==> config.mk <==
export PLATFORM = ihp-sg13g2
export DESIGN_NAME = serial_word_shifter
export DESIGN_NICKNAME = d
export VERILOG_FILES = /design/src/rtl/ser_pkg.sv /design/src/rtl/ser_gap_timer.sv /design/src/rtl/serial_word_shifter.sv
export SDC_FILE = /design/constraint.sdc
export NUM_CORES = 1
export LEC_CHECK = 0
export ABC_AREA = 1
export BUFFER_PORTS_ARGS = -buffer_cell sg13g2_buf_2
export CAP_MARGIN = 25
export CORE_MARGIN = 25
export CORE_UTILIZATION = 30
export CTS_CLUSTER_SIZE = 5
export DETAILED_ROUTE_END_ITERATION = 10
export PLACE_DENSITY = 0.51
export SETUP_SLACK_MARGIN = 0.02
export SYNTH_ARGS = -nofsm -noshare
export SYNTH_HDL_FRONTEND = slang
export SYNTH_SLANG_ARGS = --single-unit
==> constraint.sdc <==
create_clock -name clk -period 1.5 [get_ports clk]
set_input_delay 0.075 -clock clk [delete_from_list [all_inputs] [get_ports clk]]
set_output_delay 0.075 -clock clk [all_outputs]
set_load 0.1 [all_outputs]
==> src/rtl/ser_pkg.sv <==
// Shared types and constants for the serial word shifter.
// Contents: state encoding, default word width / gap length, even-parity helper.
package ser_pkg;

  localparam int unsigned SER_WIDTH_DEF = 8;
  localparam int unsigned SER_GAP_DEF   = 2;
  // Widest word the parity helper handles; callers zero-extend into it.
  localparam int unsigned SER_PAR_MAX_W = 64;

  typedef enum logic [1:0] {
    IDLE   = 2'd0,
    SHIFT  = 2'd1,
    GAP    = 2'd2,
    PARITY = 2'd3
  } ser_state_t;

  // Even parity; zero-extension does not change the result.
  function automatic logic ser_parity(input logic [SER_PAR_MAX_W-1:0] v);
    return ^v;
  endfunction

endpackage

==> src/rtl/ser_gap_timer.sv <==
// Loadable down-counter that times the idle gap between words.
// Ports:
//   clk       rising-edge clock
//   reset     asynchronous active-low reset
//   i_start   load the counter; the gap begins in the following cycle
//   o_expired registered: current cycle is the last gap cycle (or timer idle)
module ser_gap_timer #(
  parameter int unsigned GAP_CYCLES = 2
) (
  input  logic clk,
  input  logic reset,
  input  logic i_start,
  output logic o_expired
);

  localparam int unsigned CNT_W = (GAP_CYCLES > 0) ? $clog2(GAP_CYCLES + 1) : 1;

  logic [CNT_W-1:0] r_cnt;
  logic             r_expired;

  // Count holds remaining gap cycles after the current one; expired tracks cnt == 0.
  always_ff @(posedge clk or negedge reset) begin
    if (!reset) begin
      r_cnt     <= '0;
      r_expired <= 1'b1;
    end else if (i_start) begin
      r_cnt     <= CNT_W'(GAP_CYCLES - 1);
      r_expired <= (GAP_CYCLES <= 1);
    end else if (r_cnt != '0) begin
      r_cnt     <= r_cnt - CNT_W'(1);
      r_expired <= (r_cnt == CNT_W'(1));
    end
  end

  assign o_expired = r_expired;

endmodule

==> src/rtl/serial_word_shifter.sv <==
// Parallel-to-serial feeder for the serial sequence detectors: one-deep word
// buffer behind a valid/ready handshake, bit-serial output with an idle gap
// of GAP_CYCLES between words.
// Optional feature: define SER_PARITY_EN to append an even-parity bit per word.
// Ports:
//   clk        rising-edge clock
//   reset      asynchronous active-low reset
//   in_data    parallel word (WIDTH bits)
//   in_valid   in_data valid
//   in_ready   buffer empty, a word is accepted this cycle if in_valid
//   x_out      serial bit stream (IDLE_LEVEL when no bit is valid)
//   x_valid    x_out carries a data or parity bit
//   busy       FSM not idle or buffer occupied
//   word_done  pulse with the last bit of a word
module serial_word_shifter
  import ser_pkg::*;
#(
  parameter int unsigned WIDTH      = SER_WIDTH_DEF,
  parameter int unsigned GAP_CYCLES = SER_GAP_DEF,
  parameter logic        IDLE_LEVEL = 1'b0,
  parameter logic        MSB_FIRST  = 1'b1
) (
  input  logic             clk,
  input  logic             reset,
  input  logic [WIDTH-1:0] in_data,
  input  logic             in_valid,
  output logic             in_ready,
  output logic             x_out,
  output logic             x_valid,
  output logic             busy,
  output logic             word_done
);

  localparam int unsigned CNT_W = $clog2(WIDTH);

  ser_state_t       r_state,     w_state_nxt;
  logic [WIDTH-1:0] r_buf,       w_buf_nxt;
  logic             r_buf_full,  w_buf_full_nxt;
  logic             r_in_ready;
  logic [WIDTH-1:0] r_shreg,     w_shreg_nxt;
  logic [CNT_W-1:0] r_bit_cnt,   w_bit_cnt_nxt;
  logic             r_x_out,     w_x_out_nxt;
  logic             r_x_valid,   w_x_valid_nxt;
  logic             r_word_done, w_word_done_nxt;
  logic             r_busy,      w_busy_nxt;
  logic             w_load;
  logic             w_end_word;
  logic             w_gap_start;
  logic             w_gap_expired;
`ifdef SER_PARITY_EN
  logic             r_parity,    w_parity_nxt;
`endif

  ser_gap_timer #(
    .GAP_CYCLES (GAP_CYCLES)
  ) u_gap_timer (
    .clk       (clk),
    .reset     (reset),
    .i_start   (w_gap_start),
    .o_expired (w_gap_expired)
  );

  // Next-state and next-output logic; every register's D input is computed here.
  always_comb begin
    w_state_nxt     = r_state;
    w_buf_nxt       = r_buf;
    w_buf_full_nxt  = r_buf_full;
    w_shreg_nxt     = r_shreg;
    w_bit_cnt_nxt   = r_bit_cnt;
    w_x_out_nxt     = IDLE_LEVEL;
    w_x_valid_nxt   = 1'b0;
    w_word_done_nxt = 1'b0;
    w_load          = 1'b0;
    w_end_word      = 1'b0;
    w_gap_start     = 1'b0;
`ifdef SER_PARITY_EN
    w_parity_nxt    = r_parity;
`endif

    unique case (r_state)
      IDLE: begin
        w_load = r_buf_full;
      end
      SHIFT: begin
        // r_bit_cnt = bits still to show after the one currently on x_out
        if (r_bit_cnt != '0) begin
          w_bit_cnt_nxt = r_bit_cnt - CNT_W'(1);
          w_x_out_nxt   = MSB_FIRST ? r_shreg[WIDTH-1] : r_shreg[0];
          w_shreg_nxt   = MSB_FIRST ? (r_shreg << 1) : (r_shreg >> 1);
          w_x_valid_nxt = 1'b1;
`ifndef SER_PARITY_EN
          w_word_done_nxt = (r_bit_cnt == CNT_W'(1));
`endif
        end else begin
`ifdef SER_PARITY_EN
          w_state_nxt     = PARITY;
          w_x_out_nxt     = r_parity;
          w_x_valid_nxt   = 1'b1;
          w_word_done_nxt = 1'b1;
`else
          w_end_word      = 1'b1;
`endif
        end
      end
      GAP: begin
        if (w_gap_expired) begin
          w_load = r_buf_full;
          if (!r_buf_full) w_state_nxt = IDLE;
        end
      end
      PARITY: begin
`ifdef SER_PARITY_EN
        w_end_word = 1'b1;
`else
        w_state_nxt = IDLE;
`endif
      end
    endcase

    // Word finished: open the gap, or chain straight into the next word.
    if (w_end_word) begin
      if (GAP_CYCLES != 0) begin
        w_state_nxt = GAP;
        w_gap_start = 1'b1;
      end else if (r_buf_full) begin
        w_load = 1'b1;
      end else begin
        w_state_nxt = IDLE;
      end
    end

    // Buffer -> shift register, first bit presented at the same edge.
    if (w_load) begin
      w_state_nxt    = SHIFT;
      w_buf_full_nxt = 1'b0;
      w_x_out_nxt    = MSB_FIRST ? r_buf[WIDTH-1] : r_buf[0];
      w_shreg_nxt    = MSB_FIRST ? (r_buf << 1) : (r_buf >> 1);
      w_bit_cnt_nxt  = CNT_W'(WIDTH - 1);
      w_x_valid_nxt  = 1'b1;
`ifdef SER_PARITY_EN
      w_parity_nxt   = ser_parity(SER_PAR_MAX_W'(r_buf));
`endif
    end

    // Accept only into an empty buffer, so it never coincides with a load.
    if (in_valid && !r_buf_full) begin
      w_buf_nxt      = in_data;
      w_buf_full_nxt = 1'b1;
    end

    w_busy_nxt = (w_state_nxt != IDLE) || w_buf_full_nxt;
  end

  // State and output registers.
  always_ff @(posedge clk or negedge reset) begin
    if (!reset) begin
      r_state     <= IDLE;
      r_buf       <= '0;
      r_buf_full  <= 1'b0;
      r_in_ready  <= 1'b1;
      r_shreg     <= '0;
      r_bit_cnt   <= '0;
      r_x_out     <= IDLE_LEVEL;
      r_x_valid   <= 1'b0;
      r_word_done <= 1'b0;
      r_busy      <= 1'b0;
`ifdef SER_PARITY_EN
      r_parity    <= 1'b0;
`endif
    end else begin
      r_state     <= w_state_nxt;
      r_buf       <= w_buf_nxt;
      r_buf_full  <= w_buf_full_nxt;
      r_in_ready  <= ~w_buf_full_nxt;
      r_shreg     <= w_shreg_nxt;
      r_bit_cnt   <= w_bit_cnt_nxt;
      r_x_out     <= w_x_out_nxt;
      r_x_valid   <= w_x_valid_nxt;
      r_word_done <= w_word_done_nxt;
      r_busy      <= w_busy_nxt;
`ifdef SER_PARITY_EN
      r_parity    <= w_parity_nxt;
`endif
    end
  end

  assign in_ready  = r_in_ready;
  assign x_out     = r_x_out;
  assign x_valid   = r_x_valid;
  assign busy      = r_busy;
  assign word_done = r_word_done;

endmodule

==> key figures, run 1 <==
Die
  – # Taps: 0
  – Die extent in x: 136 microns
  – Initial Util: a little under a third
  – Core Region: approximately 7100 sq um
  – Die area: roughly 18000 sq um
  – # IOs: 16
  – Core Rows: 22
  – Die Ht: approximately 140 microns

Route
  – Metal3 wire length: between 1500 and 2000 microns
  – Routed Antenna Nets: 0
  – Wire length on Metal4: between 30 and 40 microns
  – Drt via density: roughly 5.7
  – Iteration-0 DRC Markers: 22
  – Metal2 wire length: about 1900 microns
  – WL per Instance: roughly 24 microns
  – # DRC: 0
  – Via Count: approximately 830
  – Post-Route WL: 3420 microns
  – First-pass DRT Iterations: 2

STA
  – RSZ-0062 raised after global routing: no
  – Final Setup Violations: 0
  – Slew @ Worst Pin: between 0.2 and 0.25 ns
  – Setup Total Neg Slack: 0 ns
  – Max-fanout violation count: 0
  – Slew Limit Fails: 0
  – Slew Limit Headroom: 91.4%
  – Final Cycle Share: between 60% and 70%
  – Post-route setup slack: ~0.50 ns
  – Fin. Hold Viols: 0
  – Tmin final: 1.00 ns
  – Layout Skew: 0.00357 ns
  – Achievable Freq: between 900 and 1000 MHz

Cells and area
  – P&R area growth vs syn: 10.3%
  – Share of cells above drive strength 1: a little over a fifth
  – Fill count: 474
  – Final core occ: between 30 and 40%
  – Final nets: approximately 160
  – # diodes: 0
  – Commonest cells after routing, fill and taps aside: 29 x nand2_1, 28 x dfrbpq_1, 15 x buf_2, 14 x nand3_1, 10 x inv_1
  – Commonest non-fill, non-tap cell in the layout: nand2_1

Yosys
  – Post-synthesis sequential area ratio: approximately three fifths
  – Main synth FF type: dfrbpq_1
  – Syn_nets: 131
  – Cells after Synth: between 100 and 150
  – Largest cells by area after synthesis: dfrbpq_1 62%, nand2_1 9.5%, mux2_1 6.6%, nand3_1 5.7%, nand2_2 4.4%
  – YS warnings: 1
  – Mean Syn Cell Area: between 15 and 20 sq um
  – Cell area after synthesis: about 2200 sq um
  – Yosys cell types: 16
  – Synth top area share: a little over 60%
  – Synth area leader: dfrbpq_1
  – Post-synthesis sequential element count: 28

Run status
  – Outcome: finished clean

Clock tree
  – CTS Buffer Depth: 2
  – CTS H-tree depth: 2
  – Worst-Skew Late Latency: 0.19 ns
  – CTS buffer count: 5
  – CTS hold repair buffers: 0
  – CTS resizes: 0
  – Clk sinks: 28
  – CTS root buffer: buf_4
  – Postcts setup bufs: 0
  – CTS tree: built
  – Clock slew at reported path FFs: approximately 0.050 ns

Global route
  – Busiest grt layer: Metal2
  – Largest net degree at the start of global routing: 9
  – Global routing Metal4 resource utilization: 0%
  – First-pass GRT wire length: about 5700 microns
  – Initial antenna violation count: 0
  – GRT overflow: 0
  – GR Util Metal2: under 10%
  – GRT Total Usage: slightly below 3%
  – Vias in the first global route: between 900 and 1000
  – Metal3 Resource Use GR: under 10%

Critical path
  – Setup crit end kind: flop
  – Crit Path Category: reg -> reg
  – Worst Path Arrival: roughly 1.1 ns
  – R2R depth: 6
  – Max FO, Critical Path: 4
  – Critical Path Source Type: flop
  – Req. time, crit path: around 1.6 ns

Run
  – MaxCap Viol Count: 0

Power
  – Leakage dissipation: ~300 nW
  – Pwr Density: just over 1000 nW/um^2
  – Peak supply drop: 8.16 mV

Placement
  – Port bufs: 15
  – Dpl hpwl: ~2700 microns
  – Placer Congestion: ~0.46
  – Pre-CTS WS: slightly above 0.5 ns

Worst hold path
  – Worst Hold Depth: 2
  – Hold WC Path Type: in -> reg
state kept, by name (all words and copies together) (netlist names):
signal                 flops
r_buf                      8
r_shreg                    7
r_bit_cnt                  3
u_gap_timer.r_cnt          2
busy                       1
in_ready                   1
r_buf_full                 1
r_state                    1
u_gap_timer.o_expired      1
word_done                  1
x_out                      1
x_valid                    1
per-layer routing:
layer	vias up	part of all wire, %
Metal1	463	-
Metal2	364	55
Metal3	4	44
Metal4	0	0.91
Metal5	-	0
metrics by stage:
step                area [sq um]  cells  power, mW  hold WS, ns
finish                      2440    145       2.54       0.0705
global route                2440    145       2.70       0.0524
CTS                         2440    145       2.56       0.0590
detailed placement          2370    140       2.29        0.268
global placement            2370    140       2.28        0.265
floorplan                   2220    120       2.11        0.172
cells in the mapped netlist, types with 2 or more instances:
| master | count |
|---|---|
| mux2_1 | 8 |
| inv_1 | 10 |
| nor2_1 | 8 |
| dfrbpq_1 | 28 |
| nor2b_1 | 2 |
| nand2_1 | 29 |
| a21oi_1 | 3 |
| o21ai_1 | 3 |
| nand3_1 | 14 |
| nand2_2 | 9 |
logic make-up (layout without fill, tap and decap cells):
| family | count (synthesis) | in the layout | share of synthesized area [%] |
|---|---|---|---|
| multiplexers | 8 | 8 | 6.55 |
| AO/OA/AOI/OAI | 7 | 7 | 3.03 |
| AND/OR/NAND/NOR | 65 | 65 | 24.5 |
| buffers and inverters | 12 | 37 | 4.01 |
| flip-flops | 28 | 28 | 61.9 |
area by class of cell:
class                   instances  area, sq um  share of cell area, %
flip-flops and latches         28         1370                   56.1
multi-input cells              80          755                   30.9
repair buffers                 21          180                   7.35
clock buffers                   5         72.6                   2.97
inverters                      11         65.3                   2.67
path summary, 6_finish.rpt:
| path | startpoint | end | slack [ns] |
|---|---|---|---|
| max | x_valid | r_state[1] | 0.50 |
| min | in_data[3] | r_buf[3] | 0.07 |
| max in group asynchronous | reset | r_buf[2] | 1.09 |
| max reg2reg | x_valid | r_state[1] | 0.50 |
| min in group asynchronous | reset | u_gap_timer.r_cnt[1] | 0.12 |
| min reg2reg | r_bit_cnt[2] | word_done | 0.28 |
worst max-delay path: stages (launching register included):
cell      delay (ns)
dfrbpq_1        0.23
inv_1           0.07
nor2_1          0.17
inv_1           0.12
nor2_1          0.17
nor2_1          0.08
nor2_1          0.06
report_power, final:
part           total [mW]  switching [mW]  internal (mW)
combinational       0.726           0.475          0.250
sequential           1.54           0.112           1.43
clock               0.271           0.148          0.123
total                2.54           0.735           1.80
Power figures use the tool's default switching activity.
==> run 2, diff against run 1 <==
--- a/config.mk
+++ b/config.mk
@@ -12,7 +12,7 @@
 export CORE_UTILIZATION = 30
 export CTS_CLUSTER_SIZE = 5
 export DETAILED_ROUTE_END_ITERATION = 10
-export PLACE_DENSITY = 0.51
+export PLACE_DENSITY = 0.52
 export SETUP_SLACK_MARGIN = 0.02
 export SYNTH_ARGS = -nofsm -noshare
 export SYNTH_HDL_FRONTEND = slang
==> constraint.sdc (replaced) <==
create_clock -name clk -period 0.9 [get_ports clk]
set_input_delay 0.045 -clock clk [delete_from_list [all_inputs] [get_ports clk]]
set_output_delay 0.045 -clock clk [all_outputs]
set_load 0.1 [all_outputs]
==> key figures, run 2 (synthesis gave the netlist of run 1 again) <==
Global route
  – First-pass GRT wire length: 5780 microns (was 5700 microns)
  – GRT overflow: 0 (unchanged)
  – Vias in the first global route: 943 (was 924)
  – GRT Total Usage: 2.89% (unchanged)
  – Largest net degree at the start of global routing: 9 (unchanged)
  – Initial antenna violation count: 0 (unchanged)

Die
  – Die Ht: 136 microns (unchanged)
  – # Taps: 0 (unchanged)
  – # IOs: 16 (unchanged)
  – Core Region: 7110 sq um (unchanged)
  – Core Rows: 22 (unchanged)
  – Die area: 18500 sq um (unchanged)
  – Initial Util: 31.2% (unchanged)
  – Die extent in x: 136 microns (unchanged)

Cells and area
  – Most flops, register: r_buf (unchanged)
  – Commonest cells after routing, fill and taps aside: 28 x nand2_1, 26 x dfrbpq_1, 19 x buf_2, 14 x nand3_1, 10 x nand2_2 (was 29 x nand2_1, 28 x dfrbpq_1, 15 x buf_2, 14 x nand3_1, 10 x inv_1)
  – Fill count: 462 (was 474)
  – P&R area growth vs syn: 14.2% (was 10.3%)
  – Max reg flops: 8 (unchanged)
  – Largest regs: r_buf: 8 flops, r_shreg: 7 flops, r_bit_cnt: 3 flops (unchanged)
  – Final core occ: 35.6% (was 34.4%)
  – # diodes: 0 (unchanged)
  – Final nets: 162 (was 158)
  – Share of cells above drive strength 1: 28.3% (was 21.4%)
  – Commonest non-fill, non-tap cell in the layout: nand2_1 (unchanged)

Route
  – Drt via density: 5.63 (was 5.73)
  – First-pass DRT Iterations: 4 (was 2)
  – Metal3 wire length: 1540 microns (was 1520 microns)
  – Iteration-0 DRC Markers: 32 (was 22)
  – Via Count: 855 (was 831)
  – Routed Antenna Nets: 0 (unchanged)
  – WL per Instance: 23.7 microns (was 23.6 microns)
  – Wire length on Metal4: 84 microns (was 31 microns)
  – Post-Route WL: 3610 microns (was 3420 microns)
  – Metal2 wire length: 1990 microns (was 1880 microns)
  – # DRC: 0 (unchanged)
  – Top layer used by detailed routing: Metal4 (unchanged)

Placement
  – Dpl hpwl: 2770 microns (was 2720 microns)
  – Placer Congestion: 0.445 (was 0.457)
  – Port bufs: 15 (unchanged)

STA
  – Slew @ Worst Pin: 0.217 ns (about the same)
  – Slew Limit Fails: 0 (unchanged)
  – RSZ-0062 raised after global routing: yes (was no)
  – Final Cycle Share: 91.2% (was 67.0%)
  – Fin. Hold Viols: 0 (unchanged)
  – WHS: 0.0373 ns (was 0.0705 ns)
  – Achievable Freq: 1220 MHz (was 995 MHz)
  – Max-fanout violation count: 0 (unchanged)
  – Tmin final: 0.821 ns (was 1.00 ns)
  – Layout Skew: 0.00565 ns (was 0.00357 ns)
  – Slew Limit Headroom: 91.3% (was 91.4%)
  – Final Setup Violations: 0 (unchanged)

Clock tree
  – Clock slew at reported path FFs: 0.05 ns (about the same)
  – Worst-Skew Late Latency: 0.19 ns (about the same)
  – Clk sinks: 28 (unchanged)
  – CTS buffer count: 5 (unchanged)
  – CTS H-tree depth: 2 (unchanged)
  – CTS hold repair buffers: 0 (unchanged)
  – CTS Buffer Depth: 2 (unchanged)
  – CTS tree: built (unchanged)
  – CTS root buffer: buf_4 (unchanged)

Critical path
  – R2R depth: 8 (was 6)
  – Crit-path cells: inv_4, nor2_2, nand2_2, buf_4, nand2_1, nand2_1, nand2_1, nand2_1 (was inv_1, nor2_1, inv_1, nor2_1, nor2_1, nor2_1)
  – Max stage delay on crit path: 0.21 ns (was 0.23 ns)
  – Max FO, Critical Path: 8 (was 4)
  – Setup crit end kind: flop (unchanged)
  – Most Frequent Cell on Critical Path: nand2_1 (was nor2_1)
  – RR Endpoint: r_shreg[6] (was r_state[1])
  – R2R setup slack: 0.08 ns (was 0.50 ns)
  – CP max stage cell: dfrbpq_2 (was dfrbpq_1)
  – RR Startpoint: r_buf_full (was x_valid)
  – CP Buf/Inv Count: 2 (unchanged)
  – Crit Path Category: reg -> reg (unchanged)
  – Worst Path Arrival: 0.91 ns (was 1.08 ns)
  – Critical Path Source Type: flop (unchanged)
  – CP top delay family: simple AND/OR/NAND/NOR gates (unchanged)
  – Req. time, crit path: 0.99 ns (was 1.58 ns)

Run
  – MaxCap Viol Count: 0 (unchanged)

Worst hold path
  – Hold_sp: in_data[3] (unchanged)
  – Hold EP: r_buf[3] (unchanged)
  – Hold WC Path Type: in -> reg (unchanged)
  – Worst Hold Depth: 2 (unchanged)

Power
  – Leakage dissipation: 297 nW (was 298 nW)
  – Pwr Density: 1730 nW/um^2 (was 1040 nW/um^2)
  – Peak supply drop: 10.6 mV (was 8.16 mV)

Run status
  – Outcome: finished clean (unchanged)
## run 2: cell count changes in the layout (fill, tap and decap cells not counted)
cell / before / now
nand2_1: 29 / 28
buf_1: 6 / 8
dfrbpq_1: 28 / 26
nand2_2: 9 / 10
buf_2: 15 / 19
nor2_1: 8 / 5
inv_2: 0 / 1
inv_1: 10 / 9
dfrbpq_2: 0 / 2
nor2_2: 1 / 4
buf_4: 5 / 6
## run 2: worst max-delay path by stage
stage / from / endpoint / slack (ns) / depth (start not counted)
3_3_place_gp: x_valid / r_state[1] / 0.0007 / 6
2_1_floorplan: x_valid / r_shreg[4] / -0.05 / 7
3_5_place_dp: x_valid / r_state[1] / -0.01 / 6
4_1_cts: x_valid / r_state[1] / 0.03 / 6
5_1_grt: r_buf_full / x_out / 0.007 / 6
6_report: r_buf_full / r_shreg[6] / 0.08 / 8
## run 2: routing by layer
| layer | vias to the layer above | track usage [%] |
|---|---|---|
| Metal1 | 478 | - |
| Metal4 | 0 | 0 |
| Metal2 | 365 | 7.20 |
| Metal3 | 12 | 4.64 |
| Metal5 | - | 0 |
## run 2: power breakdown
part	switching (mW)	internal [mW]	total (mW)
Combinational	0.822	0.468	1.29
Sequential	0.195	2.39	2.58
Clock	0.254	0.243	0.497
Total	1.27	3.10	4.37
## run 2: layout make-up
| class | count | area [sq um] | area share [%] |
|---|---|---|---|
| clock buffer | 8 | 94.3 | 3.73 |
| timing repair buffer | 25 | 223 | 8.82 |
| sequential | 28 | 1380 | 54.4 |
| inverter | 11 | 67.1 | 2.65 |
| multi-input combinational | 80 | 769 | 30.4 |
## run 2: repair_timing
| action | CTS | global route |
|---|---|---|
| resized for setup | 1 | 8 |
| pin swaps | 0 | 1 |
| setup buffers | 0 | 1 |
| cloned | 0 | 0 |
| setup endpoints to repair | 4 | 15 |
## run 2: stage by stage
step | worst slack (ns) | power [mW] | setup TNS (ns) | cells | area, sq um
final | 0.0791 | 4.37 | 0 | 152 | 2530
after global routing | 0.00693 | 4.62 | 0 | 152 | 2530
after detailed placement | -0.0117 | 3.85 | -0.0215 | 143 | 2400
after global placement | 0.000719 | 3.82 | 0 | 143 | 2400
after floorplan | -0.0478 | 3.52 | -0.380 | 120 | 2220
after CTS | 0.0305 | 4.36 | 0 | 151 | 2500
==> run 3, diff against run 2 <==
==> constraint.sdc (replaced) <==
create_clock -name clk -period 0.9 [get_ports clk]
set_input_delay 0.135 -clock clk [delete_from_list [all_inputs] [get_ports clk]]
set_output_delay 0.135 -clock clk [all_outputs]
set_load 0.1 [all_outputs]
==> key figures, run 3 (synthesis gave the netlist of run 1 again) <==
Run status
  – Outcome: finished clean (unchanged)

Route
  – Post-Route WL: 3550 microns (was 3610 microns)
  – Routed Antenna Nets: 0 (unchanged)
  – Drt via density: 5.57 (was 5.63)
  – Via Count: 858 (was 855)
  – First-pass DRT Iterations: 3 (was 4)
  – WL per Instance: 23.1 microns (was 23.7 microns)
  – Iteration-0 DRC Markers: 43 (was 32)
  – # DRC: 0 (unchanged)

Global route
  – Initial antenna violation count: 0 (unchanged)
  – Largest net degree at the start of global routing: 9 (unchanged)
  – GRT overflow: 0 (unchanged)
  – GRT Total Usage: 2.85% (was 2.89%)
  – Vias in the first global route: 915 (was 943)
  – First-pass GRT wire length: 5670 microns (was 5780 microns)

Critical path
  – R2R setup slack: 0.08 ns (about the same)
  – Critical Path Source Type: flop (unchanged)
  – Crit Path Category: reg -> reg (unchanged)
  – Setup crit end kind: flop (unchanged)
  – Max FO, Critical Path: 6 (was 8)
  – Worst Path Arrival: 0.90 ns (was 0.91 ns)
  – Crit path from: r_buf_full (unchanged)
  – RR Startpoint: r_buf_full (unchanged)
  – Req. time, crit path: 0.98 ns (was 0.99 ns)
  – R2R depth: 8 (unchanged)

Power
  – Combinational share of power: 30.1% (was 29.5%)
  – Seq pwr share: 58.4% (was 59.1%)
  – Pwr Density: 1720 nW/um^2 (was 1730 nW/um^2)
  – Clk network pwr share: 11.4% (about the same)
  – Switch share: 29.1% (about the same)
  – Peak supply drop: 16.3 mV (was 10.6 mV)
  – P_int: 3.12 mW (was 3.10 mW)
  – Leakage dissipation: 297 nW (about the same)
  – NetSw: 1.28 mW (was 1.27 mW)

Worst hold path
  – Hold_sp: in_data[3] (unchanged)
  – Hold WC Path Type: in -> reg (unchanged)
  – Worst Hold Depth: 2 (unchanged)

Cells and area
  – P&R area growth vs syn: 15.4% (was 14.2%)
  – Most flops, register: r_buf (unchanged)
  – Final nets: 164 (was 162)
  – Final core occ: 36.0% (was 35.6%)
  – Largest regs: r_buf: 8 flops, r_shreg: 7 flops, r_bit_cnt: 3 flops (unchanged)
  – Share of cells above drive strength 1: 28.6% (was 28.3%)
  – Design Area, Final: 2560 sq um (was 2530 sq um)
  – Max reg flops: 8 (unchanged)
  – # diodes: 0 (unchanged)
  – Commonest cells after routing, fill and taps aside: 27 x nand2_1, 26 x dfrbpq_1, 18 x buf_2, 14 x nand3_1 (was 28 x nand2_1, 26 x dfrbpq_1, 19 x buf_2, 14 x nand3_1, 10 x nand2_2)
  – Fin cells: 154 (was 152)
  – Commonest non-fill, non-tap cell in the layout: nand2_1 (unchanged)

Die
  – # IOs: 16 (unchanged)
  – Core Rows: 22 (unchanged)
  – Die area: 18500 sq um (unchanged)
  – Die Ht: 136 microns (unchanged)
  – # Taps: 0 (unchanged)
  – Initial Util: 31.2% (unchanged)
  – Die extent in x: 136 microns (unchanged)
  – Core Region: 7110 sq um (unchanged)

STA
  – Slew Limit Headroom: 91.2% (was 91.3%)
  – RSZ-0062 raised after global routing: yes (unchanged)
  – Slew Limit Fails: 0 (unchanged)
  – Layout Skew: 0.00464 ns (was 0.00565 ns)
  – Slew @ Worst Pin: 0.222 ns (was 0.217 ns)
  – Final Cycle Share: 91.1% (was 91.2%)
  – Fin. Hold Viols: 0 (unchanged)
  – Post-route setup slack: 0.0799 ns (was 0.0791 ns)
  – Tmin final: 0.820 ns (was 0.821 ns)
  – Final Setup Violations: 0 (unchanged)
  – Max-fanout violation count: 0 (unchanged)
  – Achievable Freq: 1220 MHz (about the same)

Clock tree
  – Clk sinks: 28 (unchanged)
  – CTS H-tree depth: 2 (unchanged)
  – CTS root buffer: buf_4 (unchanged)
  – CTS Buffer Depth: 2 (unchanged)
  – Worst-Skew Late Latency: 0.20 ns (was 0.19 ns)
  – CTS buffer count: 5 (unchanged)
  – Clock slew at reported path FFs: 0.05 ns (about the same)
  – CTS tree: built (unchanged)

Placement
  – Placed cells: 143 (unchanged)
  – Dpl hpwl: 2770 microns (about the same)
  – Placer Congestion: 0.445 (about the same)
  – Placed inst area: 2400 sq um (about the same)
  – Pre-CTS WS: -0.00587 ns (was -0.0117 ns)
  – Port bufs: 15 (unchanged)

Run
  – MaxCap Viol Count: 0 (unchanged)
run 3: changes by cell type in the layout (fill, tap and decap cells not counted), sizes merged:
cell,before,now
buf,33,35
run 3: stage by stage:
| stage | TNS, ns | hold slack, ns | total power [mW] |
|---|---|---|---|
| floorplan | -0.380 | 0.232 | 3.52 |
| global placement | 0 | 0.258 | 3.82 |
| detailed placement | -0.00638 | 0.271 | 3.85 |
| CTS | 0 | 0.119 | 4.36 |
| global route | 0 | 0.109 | 4.66 |
| finish | 0 | 0.125 | 4.41 |
run 3: worst max-delay path, stage by stage (launching register included):
cell      delay, ns
dfrbpq_2       0.20
inv_4          0.03
nor2_2         0.06
nand2_2        0.12
buf_1          0.12
nand2_1        0.04
nand2_1        0.04
nand2_1        0.03
nand2_1        0.05
run 3: final timing paths:
| path | endpoint |
|---|---|
| setup / recovery | r_shreg[2] |
| hold / removal | r_buf[3] |
| setup reg to reg | r_shreg[2] |
| hold reg to reg | word_done |
| max in group asynchronous | r_shreg[5] |
| min in group asynchronous | r_buf_full |
run 3: cell type report:
| cell class | instances | area (sq um) |
|---|---|---|
| fillers | 456 | 4550 |
| flip-flops and latches | 28 | 1380 |
| clock buffers | 8 | 94.3 |
| multi-input cells | 80 | 773 |
| inverters | 11 | 68.9 |
| repair buffers | 27 | 245 |
run 3: power groups by stage:
| stage | logic, mW | registers, mW | clock network [mW] |
|---|---|---|---|
| final | 1.33 | 2.58 | 0.503 |
| after global routing | 1.48 | 2.61 | 0.572 |
| after CTS | 1.26 | 2.57 | 0.522 |
| after detailed placement | 1.25 | 2.60 | 0 |
| after global placement | 1.23 | 2.59 | 0 |
| after floorplan | 0.801 | 2.72 | 0 |
run 3: what timing repair did:
action	CTS	global route
hold endpoints to repair	0	0
resized for setup	1	9
pin swaps	0	1
setup endpoints to repair	4	15
hold buffers	0	0
setup buffers	0	3
run 3: layer usage:
metal / track usage [%] / up-vias / wire length (microns)
Metal1: - / 477 / -
Metal2: 7.02 / 375 / 2020
Metal3: 4.66 / 6 / 1520
Metal4: 0 / 0 / 8
Metal5: 0 / - / 0
